`config.mk`:
```
export PLATFORM = asap7
export DESIGN_NAME = generic_hscan_mon_flat
export DESIGN_NICKNAME = d
export VERILOG_FILES = /design/src/rtl/generic_hscan_mon_if.sv /design/src/rtl/generic_hscan_mon.sv /design/src/flat_wrapper.sv
export SDC_FILE = /design/constraint.sdc
export NUM_CORES = 1
export LEC_CHECK = 0
export ABC_AREA = 0
export BUFFER_PORTS_ARGS = -buffer_cell BUFx4_ASAP7_75t_R
export CAP_MARGIN = 20
export CORE_MARGIN = 2
export CORE_UTILIZATION = 43
export CORNER = TC
export CTS_CLUSTER_SIZE = 14
export DETAILED_ROUTE_END_ITERATION = 10
export HOLD_SLACK_MARGIN = 2.0
export SETUP_SLACK_MARGIN = 15.0
export SYNTH_ARGS = -nofsm -noshare
export SYNTH_HDL_FRONTEND = slang
export SYNTH_SLANG_ARGS = --single-unit
```
`constraint.sdc`:
```
# times in ps, capacitances in fF
create_clock -name clk_i -period 1130 [get_ports clk_i]
set_input_delay 226 -clock clk_i [delete_from_list [all_inputs] [get_ports clk_i]]
set_output_delay 226 -clock clk_i [all_outputs]
set_load 5 [all_outputs]
```
`src/rtl/generic_hscan_mon_if.sv`:
```
// Shared CS/CMD/BURST bus: the initiator side drives it, the monitor only observes it.
interface generic_hscan_mon_if #(
    parameter int ADDR_WIDTH = 32,
    parameter int DATA_WIDTH = 32,
    parameter int NUM_CH     = 4
);
    logic [NUM_CH-1:0]     cs;
    logic                  cmd;
    logic [7:0]            prio;
    logic [7:0]            burst;
    logic [2:0]            size;
    logic [ADDR_WIDTH-1:0] addr;
    logic [DATA_WIDTH-1:0] wdata;
    logic [DATA_WIDTH-1:0] rdata;
    logic                  status;

    modport master (output cs, cmd, prio, burst, size, addr, wdata, rdata, status);
    modport slave  (input  cs, cmd, prio, burst, size, addr, wdata, rdata, status);
endinterface

```
`src/rtl/generic_hscan_mon.sv`:
```
// Passive burst monitor: tracks each CS/CMD/BURST transaction and queues one record per burst.
// Define GENERIC_HSCAN_MON_CSUM_EN to report the XOR of all beat data instead of the last beat.
//
// state  | meaning
// S_IDLE | waiting for a chip-select; zero-length bursts are recorded here directly
// S_DATA | counting beats of the captured burst until complete or timed out
module generic_hscan_mon #(
    parameter int ADDR_WIDTH = 32,
    parameter int DATA_WIDTH = 32,
    parameter int NUM_CH     = 4,
    parameter int FIFO_DEPTH = 8,
    parameter int TIMEOUT    = 256,
    localparam int CH_W      = (NUM_CH > 1) ? $clog2(NUM_CH) : 1
) (
    input  logic                  clk_i,
    input  logic                  rst_i,
    generic_hscan_mon_if.slave    bus,
    output logic                  rec_valid_o,
    input  logic                  rec_ready_i,
    output logic [CH_W-1:0]       rec_ch_o,
    output logic                  rec_cmd_o,
    output logic [ADDR_WIDTH-1:0] rec_addr_o,
    output logic [7:0]            rec_burst_o,
    output logic [7:0]            rec_beats_o,
    output logic [7:0]            rec_bytes_o,
    output logic [DATA_WIDTH-1:0] rec_data_o,
    output logic [2:0]            rec_flags_o,
    output logic [15:0]           ovf_cnt_o,
    output logic                  busy_o
);
    localparam int PTR_W = $clog2(FIFO_DEPTH);
    localparam int TMR_W = (TIMEOUT > 1) ? $clog2(TIMEOUT + 1) : 1;

    typedef enum logic {S_IDLE, S_DATA} state_e;

    typedef struct packed {
        logic [CH_W-1:0]       ch;
        logic                  cmd;
        logic [ADDR_WIDTH-1:0] addr;
        logic [7:0]            burst;
        logic [7:0]            beats;
        logic [7:0]            bytes;
        logic [DATA_WIDTH-1:0] data;
        logic [2:0]            flags;
    } rec_t;

    state_e           state_q, state_d;
    rec_t             ctx_q, ctx_d;
    logic [TMR_W-1:0] tmr_q, tmr_d;
    logic             push;
    rec_t             push_rec;
    logic [CH_W-1:0]  cs_idx;
    logic             multi_cs;
    logic [DATA_WIDTH-1:0] beat_word, fold;
    logic             unused_prio;

    assign unused_prio = ^bus.prio;
    assign multi_cs    = (bus.cs & (bus.cs - NUM_CH'(1))) != '0;
    assign beat_word   = ctx_q.cmd ? bus.wdata : bus.rdata;

`ifdef GENERIC_HSCAN_MON_CSUM_EN
    assign fold = ctx_q.data ^ beat_word;
`else
    assign fold = beat_word;
`endif

    // Downward scan so the lowest set chip-select wins.
    always_comb begin
        cs_idx = '0;
        for (int i = NUM_CH - 1; i >= 0; i--) begin
            if (bus.cs[i]) cs_idx = CH_W'(i);
        end
    end

    always_ff @(posedge clk_i or posedge rst_i) begin
        if (rst_i) begin
            state_q <= S_IDLE;
            ctx_q   <= '0;
            tmr_q   <= '0;
        end else begin
            state_q <= state_d;
            ctx_q   <= ctx_d;
            tmr_q   <= tmr_d;
        end
    end

    // Timer counts down from TIMEOUT; the idle-cycle limit is hit when it would leave 1.
    always_comb begin
        state_d  = state_q;
        ctx_d    = ctx_q;
        tmr_d    = tmr_q;
        push     = 1'b0;
        push_rec = ctx_q;
        case (state_q)
            S_IDLE: begin
                if (|bus.cs) begin
                    ctx_d.ch    = cs_idx;
                    ctx_d.cmd   = bus.cmd;
                    ctx_d.addr  = bus.addr;
                    ctx_d.burst = bus.burst;
                    ctx_d.beats = 8'd0;
                    ctx_d.bytes = 8'd1 << bus.size;
                    ctx_d.data  = '0;
                    ctx_d.flags = {multi_cs, bus.burst == 8'd0, 1'b0};
                    tmr_d       = TMR_W'(TIMEOUT);
                    if (bus.burst == 8'd0) begin
                        push     = 1'b1;
                        push_rec = ctx_d;
                    end else begin
                        state_d = S_DATA;
                    end
                end
            end
            S_DATA: begin
                if (bus.status) begin
                    ctx_d.beats = ctx_q.beats + 8'd1;
                    ctx_d.data  = fold;
                    tmr_d       = TMR_W'(TIMEOUT);
                    if (ctx_d.beats == ctx_q.burst) begin
                        push     = 1'b1;
                        push_rec = ctx_d;
                        state_d  = S_IDLE;
                    end
                end else if (TIMEOUT != 0) begin
                    tmr_d = tmr_q - TMR_W'(1);
                    if (tmr_q == TMR_W'(1)) begin
                        push              = 1'b1;
                        push_rec.flags[0] = 1'b1;
                        state_d           = S_IDLE;
                    end
                end
            end
            default: state_d = S_IDLE;
        endcase
    end

    rec_t           mem_q [FIFO_DEPTH];
    rec_t           head;
    logic [PTR_W:0] wr_q, rd_q;
    logic [15:0]    ovf_q;
    logic           empty, full, pop, wr_en;

    assign empty = wr_q == rd_q;
    assign full  = (wr_q[PTR_W] != rd_q[PTR_W]) && (wr_q[PTR_W-1:0] == rd_q[PTR_W-1:0]);
    assign pop   = !empty && rec_ready_i;
    // A simultaneous pop frees the slot, so a full FIFO still accepts the push.
    assign wr_en = push && (!full || pop);

    always_ff @(posedge clk_i) begin
        if (wr_en) mem_q[wr_q[PTR_W-1:0]] <= push_rec;
    end

    always_ff @(posedge clk_i or posedge rst_i) begin
        if (rst_i) begin
            wr_q  <= '0;
            rd_q  <= '0;
            ovf_q <= '0;
        end else begin
            if (wr_en) wr_q <= wr_q + (PTR_W+1)'(1);
            if (pop)   rd_q <= rd_q + (PTR_W+1)'(1);
            if (push && !wr_en && ovf_q != 16'hFFFF) ovf_q <= ovf_q + 16'd1;
        end
    end

    assign head        = empty ? '0 : mem_q[rd_q[PTR_W-1:0]];
    assign rec_valid_o = !empty;
    assign rec_ch_o    = head.ch;
    assign rec_cmd_o   = head.cmd;
    assign rec_addr_o  = head.addr;
    assign rec_burst_o = head.burst;
    assign rec_beats_o = head.beats;
    assign rec_bytes_o = head.bytes;
    assign rec_data_o  = head.data;
    assign rec_flags_o = head.flags;
    assign ovf_cnt_o   = ovf_q;
    assign busy_o      = state_q == S_DATA;
endmodule

```
`src/flat_wrapper.sv`:
```
// flat-port wrapper written by rule: the top's interface ports become plain ports
module generic_hscan_mon_flat 
#(
    parameter int ADDR_WIDTH = 32,
    parameter int DATA_WIDTH = 32,
    parameter int NUM_CH     = 4,
    parameter int FIFO_DEPTH = 8,
    parameter int TIMEOUT    = 256,
    localparam int CH_W      = (NUM_CH > 1) ? $clog2(NUM_CH) : 1
)
  (clk_i, rst_i, rec_valid_o, rec_ready_i, rec_ch_o, rec_cmd_o, rec_addr_o, rec_burst_o, rec_beats_o, rec_bytes_o, rec_data_o, rec_flags_o, ovf_cnt_o, busy_o, bus_cs, bus_cmd, bus_prio, bus_burst, bus_size, bus_addr, bus_wdata, bus_rdata, bus_status);
  generic_hscan_mon_if #(.ADDR_WIDTH(ADDR_WIDTH), .DATA_WIDTH(DATA_WIDTH), .NUM_CH(NUM_CH)) bus_i ();
  input  logic clk_i;
  input  logic rst_i;
  output logic rec_valid_o;
  input  logic rec_ready_i;
  output logic [CH_W-1:0] rec_ch_o;
  output logic rec_cmd_o;
  output logic [ADDR_WIDTH-1:0] rec_addr_o;
  output logic [7:0] rec_burst_o;
  output logic [7:0] rec_beats_o;
  output logic [7:0] rec_bytes_o;
  output logic [DATA_WIDTH-1:0] rec_data_o;
  output logic [2:0] rec_flags_o;
  output logic [15:0] ovf_cnt_o;
  output logic busy_o;
  input wire logic [$bits(bus_i.cs)-1:0] bus_cs;
  input wire logic [$bits(bus_i.cmd)-1:0] bus_cmd;
  input wire logic [$bits(bus_i.prio)-1:0] bus_prio;
  input wire logic [$bits(bus_i.burst)-1:0] bus_burst;
  input wire logic [$bits(bus_i.size)-1:0] bus_size;
  input wire logic [$bits(bus_i.addr)-1:0] bus_addr;
  input wire logic [$bits(bus_i.wdata)-1:0] bus_wdata;
  input wire logic [$bits(bus_i.rdata)-1:0] bus_rdata;
  input wire logic [$bits(bus_i.status)-1:0] bus_status;
  assign bus_i.cs = bus_cs;
  assign bus_i.cmd = bus_cmd;
  assign bus_i.prio = bus_prio;
  assign bus_i.burst = bus_burst;
  assign bus_i.size = bus_size;
  assign bus_i.addr = bus_addr;
  assign bus_i.wdata = bus_wdata;
  assign bus_i.rdata = bus_rdata;
  assign bus_i.status = bus_status;
  generic_hscan_mon #(.ADDR_WIDTH(ADDR_WIDTH), .DATA_WIDTH(DATA_WIDTH), .NUM_CH(NUM_CH), .FIFO_DEPTH(FIFO_DEPTH), .TIMEOUT(TIMEOUT)) u_core (.clk_i(clk_i), .rst_i(rst_i), .bus(bus_i), .rec_valid_o(rec_valid_o), .rec_ready_i(rec_ready_i), .rec_ch_o(rec_ch_o), .rec_cmd_o(rec_cmd_o), .rec_addr_o(rec_addr_o), .rec_burst_o(rec_burst_o), .rec_beats_o(rec_beats_o), .rec_bytes_o(rec_bytes_o), .rec_data_o(rec_data_o), .rec_flags_o(rec_flags_o), .ovf_cnt_o(ovf_cnt_o), .busy_o(busy_o));
endmodule
```
==> summary.txt, run 1 <==
final hold viol count = 0
asr flop ratio synth = 0.1445
vias per cell = 8.999
hold_ws = 52.59 ps
multi-input logic area = 372.4 sq um
RSZ-0062 raised after global routing = no
Yosys top cell by area = DFFHQNx1
crit share post-route = 0.8059
worst path required time = 904 ps
Placer Congestion = 0.5537
arrival time at the worst endpoint = 685 ps
ys flop type = DFFHQNx1
share of layout cells above drive strength 1 = 0.3242
WL final = 18750 microns
P_int = 3.418 mW
Register Area = 267.4 sq um
Post-Syn Area = 722.4 sq um
# fillers = 8134
Die Height = 44.99 microns
status = complete, but fails checks
vias in the first global route = 44129
clock skew = 11.75 ps
Power Density = 7790 mW/mm^2
post-synthesis sequential area ratio = 0.3702
Mapped Avg Cell Area = 0.1356 sq um
Fmax = 1098 MHz
largest net degree at the start of global routing = 209
Setup WS pre-CTS = 288.3 ps
Sw Ratio = 0.4092
Area contributors post-synth = DFFHQNx1 30%, AO31x2 9.9%, DFFASRHQNx1 6.7%
failing checks = max-slew violations
CTS tree = done
VDD IR max = 4281 uV
Top Ports = 236
row count = 151
DRT iter0 DRCs = 1199
Yosys reg bits = 879
critical path class = register to output pin
Post-CTS Resized = 0
class of the worst hold path = register to register
drt wl/cell = 3.324 microns
Max clock buf depth = 3
M4 wire length = 1639 microns
synthesized instance count = 5329
Post-route DRC = 0
crit end category = output pin
Combinational Power Share = 0.538
crit-path max FO = 100
Post-CTS Setup Inserts = 0
NetSw = 2.367 mW
M2 WL = 7271 microns
Skew-Pair Late Insertion Delay = 109 ps
die area = 0.002024 sq mm
actual slew at the worst max-slew pin = 360.2 ps
post-synthesis cell type count = 47
initial core utilization = 0.4329
final setup violation count = 0
overall routing resource usage = 0.1070
via count = 50755
Reg power frac = 0.323
Synthesis Warnings = 1
Setup Total Neg Slack = 0 ps
antenna diode count = 0
dpl hpwl = 10160 microns
Worst slew margin = -0.1255
number of detailed-route iterations in the first pass = 4
Area Overhead vs Synth = 2.812%
post-route minimum period = 910.7 ps
CTS Hold Bufs = 0
# Max-Cap Violations = 0
clock share of power = 0.139
Worst-path clk slew = 13 ps
Core ar. = 0.001669 sq mm
die width = 44.99 microns
clk sink count = 879
area share of the leading cell type in the synthesized netlist = 0.3036
Layout Utilization = 0.4450
number of port buffers = 227
CP startpoint kind = register
DR WL M3 = 9304 microns
clock root buffer = BUFx8
first-pass GRT wire length = 27090 microns
final count of pins violating max slew = 76
LEAKAGE = 612.1 nW
Nets = 5358
slack of the critical path = 219.3 ps
GRT overflow = 0
H-tree depth = 3
CTS Buf Count = 72
Routed Antenna Nets = 0
==> stage by stage <==
stage	cell area [sq um]	power (mW)	std cells
3_3_place_gp	716.7	4.975	5537
3_5_place_dp	716.7	4.989	5537
5_1_grt	742.7	5.965	5640
2_1_floorplan	727.9	4.500	5455
6_report	742.7	5.785	5640
4_1_cts	742.2	5.784	5639
==> flip-flops by register name (all words and copies together) (netlist names) <==
signal            flops
u_core.ctx_q         93
u_core.ovf_cnt_o     16
u_core.mem_q        752
u_core.tmr_q          9
u_core.rd_q           4
u_core.wr_q           4
u_core.busy_o         1
==> cells by family (layout without fill, tap and decap cells) <==
logic type,after synthesis,in the layout,share of synthesized area
buffers and inverters,1233,1040,0.1143
AND/OR/NAND/NOR,1420,1420,0.1824
other,1,127,0.00006055
AO/OA/AOI/OAI,1759,1759,0.3249
adder cells (fa/ha/maj),1,1,0.0001817
XOR/XNOR,36,36,0.008053
flip-flops,879,879,0.3702
==> cell usage in the layout (no fill, tap or decap), types with 16 or more instances in the layout <==
master | netlist | final
AND2x2 | 78 | 78
AND3x1 | 159 | 159
AND4x1 | 384 | 384
AO21x1 | 145 | 143
AO221x1 | 34 | 34
AO31x2 | 308 | 308
AOI21x1 | 401 | 401
BUFx16f | 0 | 64
BUFx2 | 427 | 22
BUFx3 | 85 | 51
BUFx4 | 0 | 227
BUFx6f | 22 | 24
DFFASRHQNx1 | 127 | 127
DFFHQNx1 | 752 | 752
INVx1 | 627 | 623
NAND2x1 | 427 | 427
NOR2x1 | 69 | 69
OA211x2 | 412 | 412
OA21x2 | 404 | 404
OA31x2 | 23 | 23
OAI21x1 | 16 | 16
OR2x2 | 16 | 16
OR3x1 | 201 | 201
OR4x1 | 67 | 67
TIEHIx1 | 1 | 127
XNOR2x2 | 27 | 27
==> Yosys cell counts (69+ instances only) <==
master,number
NOR2x1,69
BUFx2,427
OR3x1,201
AO31x2,308
AND2x2,78
BUFx3,85
DFFASRHQNx1,127
DFFHQNx1,752
AOI21x1,401
OA21x2,404
OA211x2,412
NAND2x1,427
AND3x1,159
AO21x1,145
INVx1,627
AND4x1,384
==> power groups by stage <==
stage / combinational, mW / clock (mW) / sequential [mW]
4_1_cts: 3.10 / 0.812 / 1.87
5_1_grt: 3.24 / 0.840 / 1.89
3_5_place_dp: 3.09 / 0 / 1.90
6_report: 3.11 / 0.807 / 1.87
2_1_floorplan: 2.64 / 0 / 1.86
3_3_place_gp: 3.08 / 0 / 1.89
==> final timing paths <==
kind / start / endpoint / slack (ps) / cells after the start
worst max-delay path: u_core.rd_q[0] / rec_burst_o[5] / 219 / 8
worst min-delay path: u_core.mem_q[5][77] / u_core.mem_q[5][77] / 53 / 1
worst max register to register: u_core.rd_q[1] / u_core.mem_q[5][14] / 400 / 9
worst min register to register: u_core.mem_q[5][77] / u_core.mem_q[5][77] / 53 / 1
max in group asynchronous: rst_i / u_core.ctx_q[14] / 861 / 3
min in group asynchronous: rst_i / u_core.ovf_cnt_o[13] / 134 / 2
==> routing by layer <==
layer / vias up / part of all wire / GRT usage
M4: 360 / 0.087 / 0.02080
M2: 29150 / 0.39 / 0.2552
M5: 2 / 0.028 / 0.02015
M3: 2906 / 0.50 / 0.2218
M7: - / 0 / 0
M1: 18337 / - / -
M6: 0 / 0.00021 / 0
==> area by class of cell <==
class	count	area share
repair buffers	311	0.04470
clock buffers	96	0.03220
well taps	378	0.01484
inverters	627	0.03710
clock inverters	6	0.002199
flip-flops and latches	879	0.3601
tie cells	127	0.007480
multi-input cells	3216	0.5014
==> worst max-delay path, stage by stage, from the launching register on <==
cell,delay (ps)
DFFASRHQNx1,79
BUFx10,43
BUFx24,53
BUFx3,106
NAND2x1,18
OA211x2,42
OR3x1,30
OA211x2,40
BUFx4,34
No activity file was read; power rests on OpenSTA's default activity.
==> run 2, diff against run 1 <==
Clock period 1130 ps to 870 ps, I/O delays scaled along.
==> summary.txt, run 2 (same netlist as run 1, synthesis figures left out) <==
WL final = 18680 microns (was 18750 microns)
crit end category = output pin (unchanged)
post-route minimum period = 789.5 ps
clock share of power = 0.139 (about the same)
Worst-path clk slew = 13 ps (about the same)
Die Height = 44.99 microns (unchanged)
NetSw = 3.066 mW (was 2.367 mW)
critical path class = register to output pin (unchanged)
Post-route DRC = 0 (unchanged)
R2R setup slack = 175 ps (was 400 ps)
dpl hpwl = 10060 microns (was 10160 microns)
largest net degree at the start of global routing = 209 (unchanged)
LEAKAGE = 614.6 nW (was 612.1 nW)
die area = 0.002024 sq mm (unchanged)
most frequent cells in the layout = 752 x DFFHQNx1, 624 x INVx1, 427 x NAND2x1 (was 752 x DFFHQNx1, 623 x INVx1, 427 x NAND2x1)
Nets = 5355 (was 5358)
vias per cell = 8.976 (was 8.999)
worst path required time = 696 ps (was 904 ps)
crit path to = rec_burst_o[3] (was rec_burst_o[5])
GRT overflow = 0 (unchanged)
Skew-Pair Late Insertion Delay = 110 ps (was 109 ps)
final count of pins violating max slew = 117 (was 76)
drt wl/cell = 3.313 microns (was 3.324 microns)
most crowded layer after global routing = M2 (unchanged)
Power Density = 10100 mW/mm^2 (was 7790 mW/mm^2)
non-filler cells, final = 5640 (unchanged)
RSZ-0062 raised after global routing = no (unchanged)
Area Overhead vs Synth = 2.959% (was 2.812%)
M2 WL = 7205 microns (was 7271 microns)
crit-path max FO = 208 (was 100)
number of port buffers = 227 (unchanged)
failing checks = max-slew violations (unchanged)
GR Util M3 = 0.2257 (was 0.2218)
# fillers = 8028 (was 8134)
clk sink count = 879 (unchanged)
first-pass GRT wire length = 27100 microns (was 27090 microns)
P_int = 4.442 mW (was 3.418 mW)
share of layout cells above drive strength 1 = 0.3240 (was 0.3242)
Sw Ratio = 0.4083 (was 0.4092)
Setup WS pre-CTS = 167.6 ps (was 288.3 ps)
CTS tree = done (unchanged)
worst r2r dst = u_core.mem_q[1][28] (was u_core.mem_q[5][14])
most common cell after layout, fill and taps aside = DFFHQNx1 (unchanged)
# Max-Cap Violations = 0 (unchanged)
max FFs per register = 752 (unchanged)
status = complete, but fails checks (unchanged)
Area after DPL = 717.0 sq um (was 716.7 sq um)
antenna diode count = 0 (unchanged)
reg2reg start = u_core.rd_q[1] (unchanged)
VDD IR max = 6468 uV (was 4281 uV)
Max clock buf depth = 3 (unchanged)
DRT iter0 DRCs = 1039 (was 1199)
CTS Buf Count = 72 (unchanged)
Reg power frac = 0.323 (about the same)
die width = 44.99 microns (unchanged)
Core ar. = 0.001669 sq mm (unchanged)
Post-CTS Resized = 0 (unchanged)
crit share post-route = 0.9074
class of the worst hold path = register to register (unchanged)
initial core utilization = 0.4329 (unchanged)
vias in the first global route = 44157 (was 44129)
fin area = 743.7 sq um (was 742.7 sq um)
CTS Hold Bufs = 0 (unchanged)
actual slew at the worst max-slew pin = 350.0 ps (was 360.2 ps)
clock skew = 12.80 ps (was 11.75 ps)
Layout Utilization = 0.4457 (was 0.4450)
overall routing resource usage = 0.1071 (was 0.1070)
Worst Setup SP = u_core.rd_q[1] (was u_core.rd_q[0])
Worst slew margin = -0.09382 (was -0.1255)
Routed Antenna Nets = 0 (unchanged)
via count = 50627 (was 50755)
Placer Congestion = 0.5500 (was 0.5537)
final setup violation count = 0 (unchanged)
number of detailed-route iterations in the first pass = 4 (unchanged)
FF-to-FF path depth = 9 (unchanged)
row count = 151 (unchanged)
DR WL M3 = 9372 microns (was 9304 microns)
M4 Use GR = 0.01941 (was 0.02080)
slack of the critical path = 80.53 ps (was 219.3 ps)
final hold viol count = 0 (unchanged)
arrival time at the worst endpoint = 615 ps (was 685 ps)
M4 wire length = 1631 microns (was 1639 microns)
H-tree depth = 3 (unchanged)
placed insts = 5533 (was 5537)
M2 Use GR = 0.2544 (was 0.2552)
Post-CTS Setup Inserts = 0 (unchanged)
Combinational Power Share = 0.537 (was 0.538)
Top Ports = 236 (unchanged)
CP startpoint kind = register (unchanged)
Fmax = 1267 MHz
clock root buffer = BUFx8 (unchanged)
Setup Total Neg Slack = 0 ps (unchanged)
run 2: changes by cell type in the layout (fill, tap and decap cells not counted):
cell,previous run,this run
BUFx3,51,39
BUFx6f,24,32
BUFx10,9,7
BUFx2,22,24
BUFx24,1,3
CKINVDCx11,2,4
BUFx4f,0,1
CKINVDCx16,1,0
INVx1,623,624
INVx8,3,2
run 2: power by group through the flow:
stage / sequential, mW / combinational [mW] / clock (mW)
2_1_floorplan: 2.41 / 3.43 / 0
3_3_place_gp: 2.46 / 4.00 / 0
3_5_place_dp: 2.47 / 4.01 / 0
4_1_cts: 2.43 / 4.03 / 1.05
5_1_grt: 2.46 / 4.20 / 1.09
6_report: 2.43 / 4.03 / 1.05
run 2: cell type report:
type | instances | area (sq um) | area share
Clock buffer | 98 | 23.97 | 0.03223
Inverter | 627 | 27.56 | 0.03705
Clock inverter | 7 | 1.852 | 0.002490
Tap cell | 378 | 11.02 | 0.01482
Multi-Input combinational cell | 3216 | 372.4 | 0.5007
Sequential cell | 879 | 267.4 | 0.3596
Tie cell | 127 | 5.555 | 0.007469
Timing Repair Buffer | 308 | 33.99 | 0.04570
run 2: how the worst min path moves through the flow:
stage                         from                  end  slack, ps  depth (start not counted)
2_1_floorplan  u_core.mem_q[6][53]  u_core.mem_q[6][53]         51                          1
3_3_place_gp   u_core.mem_q[6][57]  u_core.mem_q[6][57]         52                          1
3_5_place_dp   u_core.mem_q[6][57]  u_core.mem_q[6][57]         52                          1
4_1_cts        u_core.mem_q[6][54]  u_core.mem_q[6][54]         52                          1
5_1_grt        u_core.mem_q[7][71]  u_core.mem_q[7][71]         54                          1
6_report       u_core.mem_q[6][55]  u_core.mem_q[6][55]         52                          1
run 2: through the flow:
step,hold slack [ps],power (mW)
finish,52.07,7.508
global placement,51.96,6.462
global route,53.70,7.750
floorplan,50.86,5.844
detailed placement,52.33,6.479
CTS,52.43,7.510
run 2: routing by layer:
layer  vias to the layer above  part of all wire
M1                       18334                 -
M2                       28995              0.39
M3                        2950              0.50
M4                         348             0.087
M5                           0             0.025
M6                           0                 0
M7                           -                 0
run 2: critical path, stage by stage, from the launching register on:
cell and delay [ps]:
DFFASRHQNx1 71, BUFx10 86, XNOR2x2 52, AND3x1 29, NAND2x1 13, BUFx3 85, OA211x2 98, BUFx4 37
==> run 3, diff against run 2 <==
Settings changed: CELL_PAD_IN_SITES_DETAIL_PLACEMENT from default to 1, CELL_PAD_IN_SITES_GLOBAL_PLACEMENT from default to 1, PLACE_DENSITY_LB_ADDON from default to 0.1.
==> summary.txt, run 3 (same netlist as run 1, synthesis figures left out) <==
status = complete, but fails checks (unchanged)
failing checks = max-slew violations (unchanged)
Worst-path clk slew = 16 ps (was 13 ps)
Setup Total Neg Slack = 0 ps (unchanged)
placed insts = 5552 (was 5533)
VDD IR max = 4474 uV (was 6468 uV)
CTS Buf Count = 72 (unchanged)
Nets = 5373 (was 5355)
initial core utilization = 0.4329 (unchanged)
Routed Antenna Nets = 0 (unchanged)
crit end category = output pin (unchanged)
largest net degree at the start of global routing = 209 (unchanged)
share of layout cells above drive strength 1 = 0.3265 (was 0.3240)
antenna diode count = 0 (unchanged)
WL final = 19980 microns (was 18680 microns)
clock skew = 12.70 ps (was 12.80 ps)
arrival time at the worst endpoint = 588 ps (was 615 ps)
final setup violation count = 0 (unchanged)
dpl hpwl = 11270 microns (was 10060 microns)
worst path required time = 696 ps (about the same)
drt wl/cell = 3.532 microns (was 3.313 microns)
row count = 151 (unchanged)
Worst slew margin = -0.03402 (was -0.09382)
crit-path max FO = 208 (unchanged)
CTS tree = done (unchanged)
actual slew at the worst max-slew pin = 330.9 ps (was 350.0 ps)
number of detailed-route iterations in the first pass = 4 (unchanged)
final hold viol count = 0 (unchanged)
final count of pins violating max slew = 25 (was 117)
Fmax = 1313 MHz (was 1267 MHz)
number of port buffers = 227 (unchanged)
via count = 51314 (was 50627)
clock root buffer = BUFx8 (unchanged)
Post-route DRC = 0 (unchanged)
die width = 44.99 microns (unchanged)
hold_ws = 52.24 ps (was 52.07 ps)
Placer Congestion = 0.5465 (was 0.5500)
crit share post-route = 0.8755 (was 0.9074)
Skew-Pair Late Insertion Delay = 109 ps (was 110 ps)
Power Density = 10140 mW/mm^2 (was 10100 mW/mm^2)
non-filler cells, final = 5658 (was 5640)
Max clock buf depth = 3 (unchanged)
H-tree depth = 3 (unchanged)
CTS Hold Bufs = 0 (unchanged)
Post-CTS Resized = 0 (unchanged)
GRT overflow = 0 (unchanged)
Post-CTS Setup Inserts = 0 (unchanged)
die area = 0.002024 sq mm (unchanged)
Core ar. = 0.001669 sq mm (unchanged)
RSZ-0062 raised after global routing = no (unchanged)
clk sink count = 879 (unchanged)
critical path class = register to output pin (unchanged)
Die Height = 44.99 microns (unchanged)
post-route minimum period = 761.7 ps (was 789.5 ps)
Area Overhead vs Synth = 3.165% (was 2.959%)
max FFs per register = 752 (unchanged)
most common cell after layout, fill and taps aside = DFFHQNx1 (unchanged)
overall routing resource usage = 0.1148 (was 0.1071)
LEAKAGE = 618.3 nW (was 614.6 nW)
vias per cell = 9.069 (was 8.976)
Top Ports = 236 (unchanged)
CP startpoint kind = register (unchanged)
first-pass GRT wire length = 28900 microns (was 27100 microns)
most frequent cells in the layout = 752 x DFFHQNx1, 623 x INVx1, 427 x NAND2x1 (was 752 x DFFHQNx1, 624 x INVx1, 427 x NAND2x1)
DRT iter0 DRCs = 1080 (was 1039)
vias in the first global route = 46395 (was 44157)
# Max-Cap Violations = 0 (unchanged)
class of the worst hold path = register to register (unchanged)
[run 3: cell types whose count changed in the layout (fill, tap and decap cells not counted)]
cell,delta
BUFx3,+15
BUFx10,+5
BUFx16f,+3
CKINVDCx11,-3
BUFx2,+2
BUFx24,-1
BUFx4f,-1
BUFx6f,-1
INVx1,-1
INVx3,+1
INVx8,-1
[run 3: final cells by class]
class	instances	area, sq um
timing repair buffer	326	35.74
inverter	627	27.56
tap	378	11.02
clock inverter	3	0.5978
tie	127	5.555
multi-input combinational	3216	372.4
sequential	879	267.4
fill	10110	923.6
clock buffer	102	24.96
[run 3: power by group]
group	internal [mW]	switching, mW
Clock	0.592	0.470
Combinational	1.78	2.29
Sequential	2.09	0.335
[run 3: metrics by stage]
step	total power, mW	instance area, sq um	worst slack [ps]	util
3_3_place_gp	6.507	719.2	191.2	0.4310
6_report	7.553	745.2	108.3	0.4466
4_1_cts	7.578	744.8	101.0	0.4463
5_1_grt	7.813	745.2	78.99	0.4466
3_5_place_dp	6.532	719.2	186.4	0.4310
2_1_floorplan	5.844	727.9	354.3	-
[run 3: worst paths after layout]
| kind | endpoint | slack, ps | cells past startpoint | startpoint |
|---|---|---|---|---|
| setup / recovery | rec_flags_o[1] | 108 | 7 | u_core.rd_q[1] |
| hold / removal | u_core.mem_q[6][58] | 52 | 1 | u_core.mem_q[6][58] |
| setup reg to reg | u_core.mem_q[5][21] | 204 | 9 | u_core.rd_q[1] |
| hold reg to reg | u_core.mem_q[6][58] | 52 | 1 | u_core.mem_q[6][58] |
| max in group asynchronous | u_core.ctx_q[11] | 638 | 3 | rst_i |
| min in group asynchronous | u_core.ovf_cnt_o[8] | 83 | 2 | rst_i |
[run 3: routing by layer]
| metal | up-vias | routed length [microns] | global-route usage |
|---|---|---|---|
| M6 | 0 | 0 | 0 |
| M1 | 18369 | - | - |
| M2 | 30321 | 8363 | 0.2788 |
| M4 | 289 | 1366 | 0.01948 |
| M3 | 2335 | 9858 | 0.2393 |
| M7 | - | 0 | 0 |
| M5 | 0 | 393 | 0.01738 |
[run 3: worst max-delay path, cell delays in order, from the launching register on]
cell	delay, ps
DFFASRHQNx1	72
BUFx10	76
XNOR2x2	56
AND3x1	20
NAND2x1	17
BUFx3	84
AND3x1	68
BUFx4	42
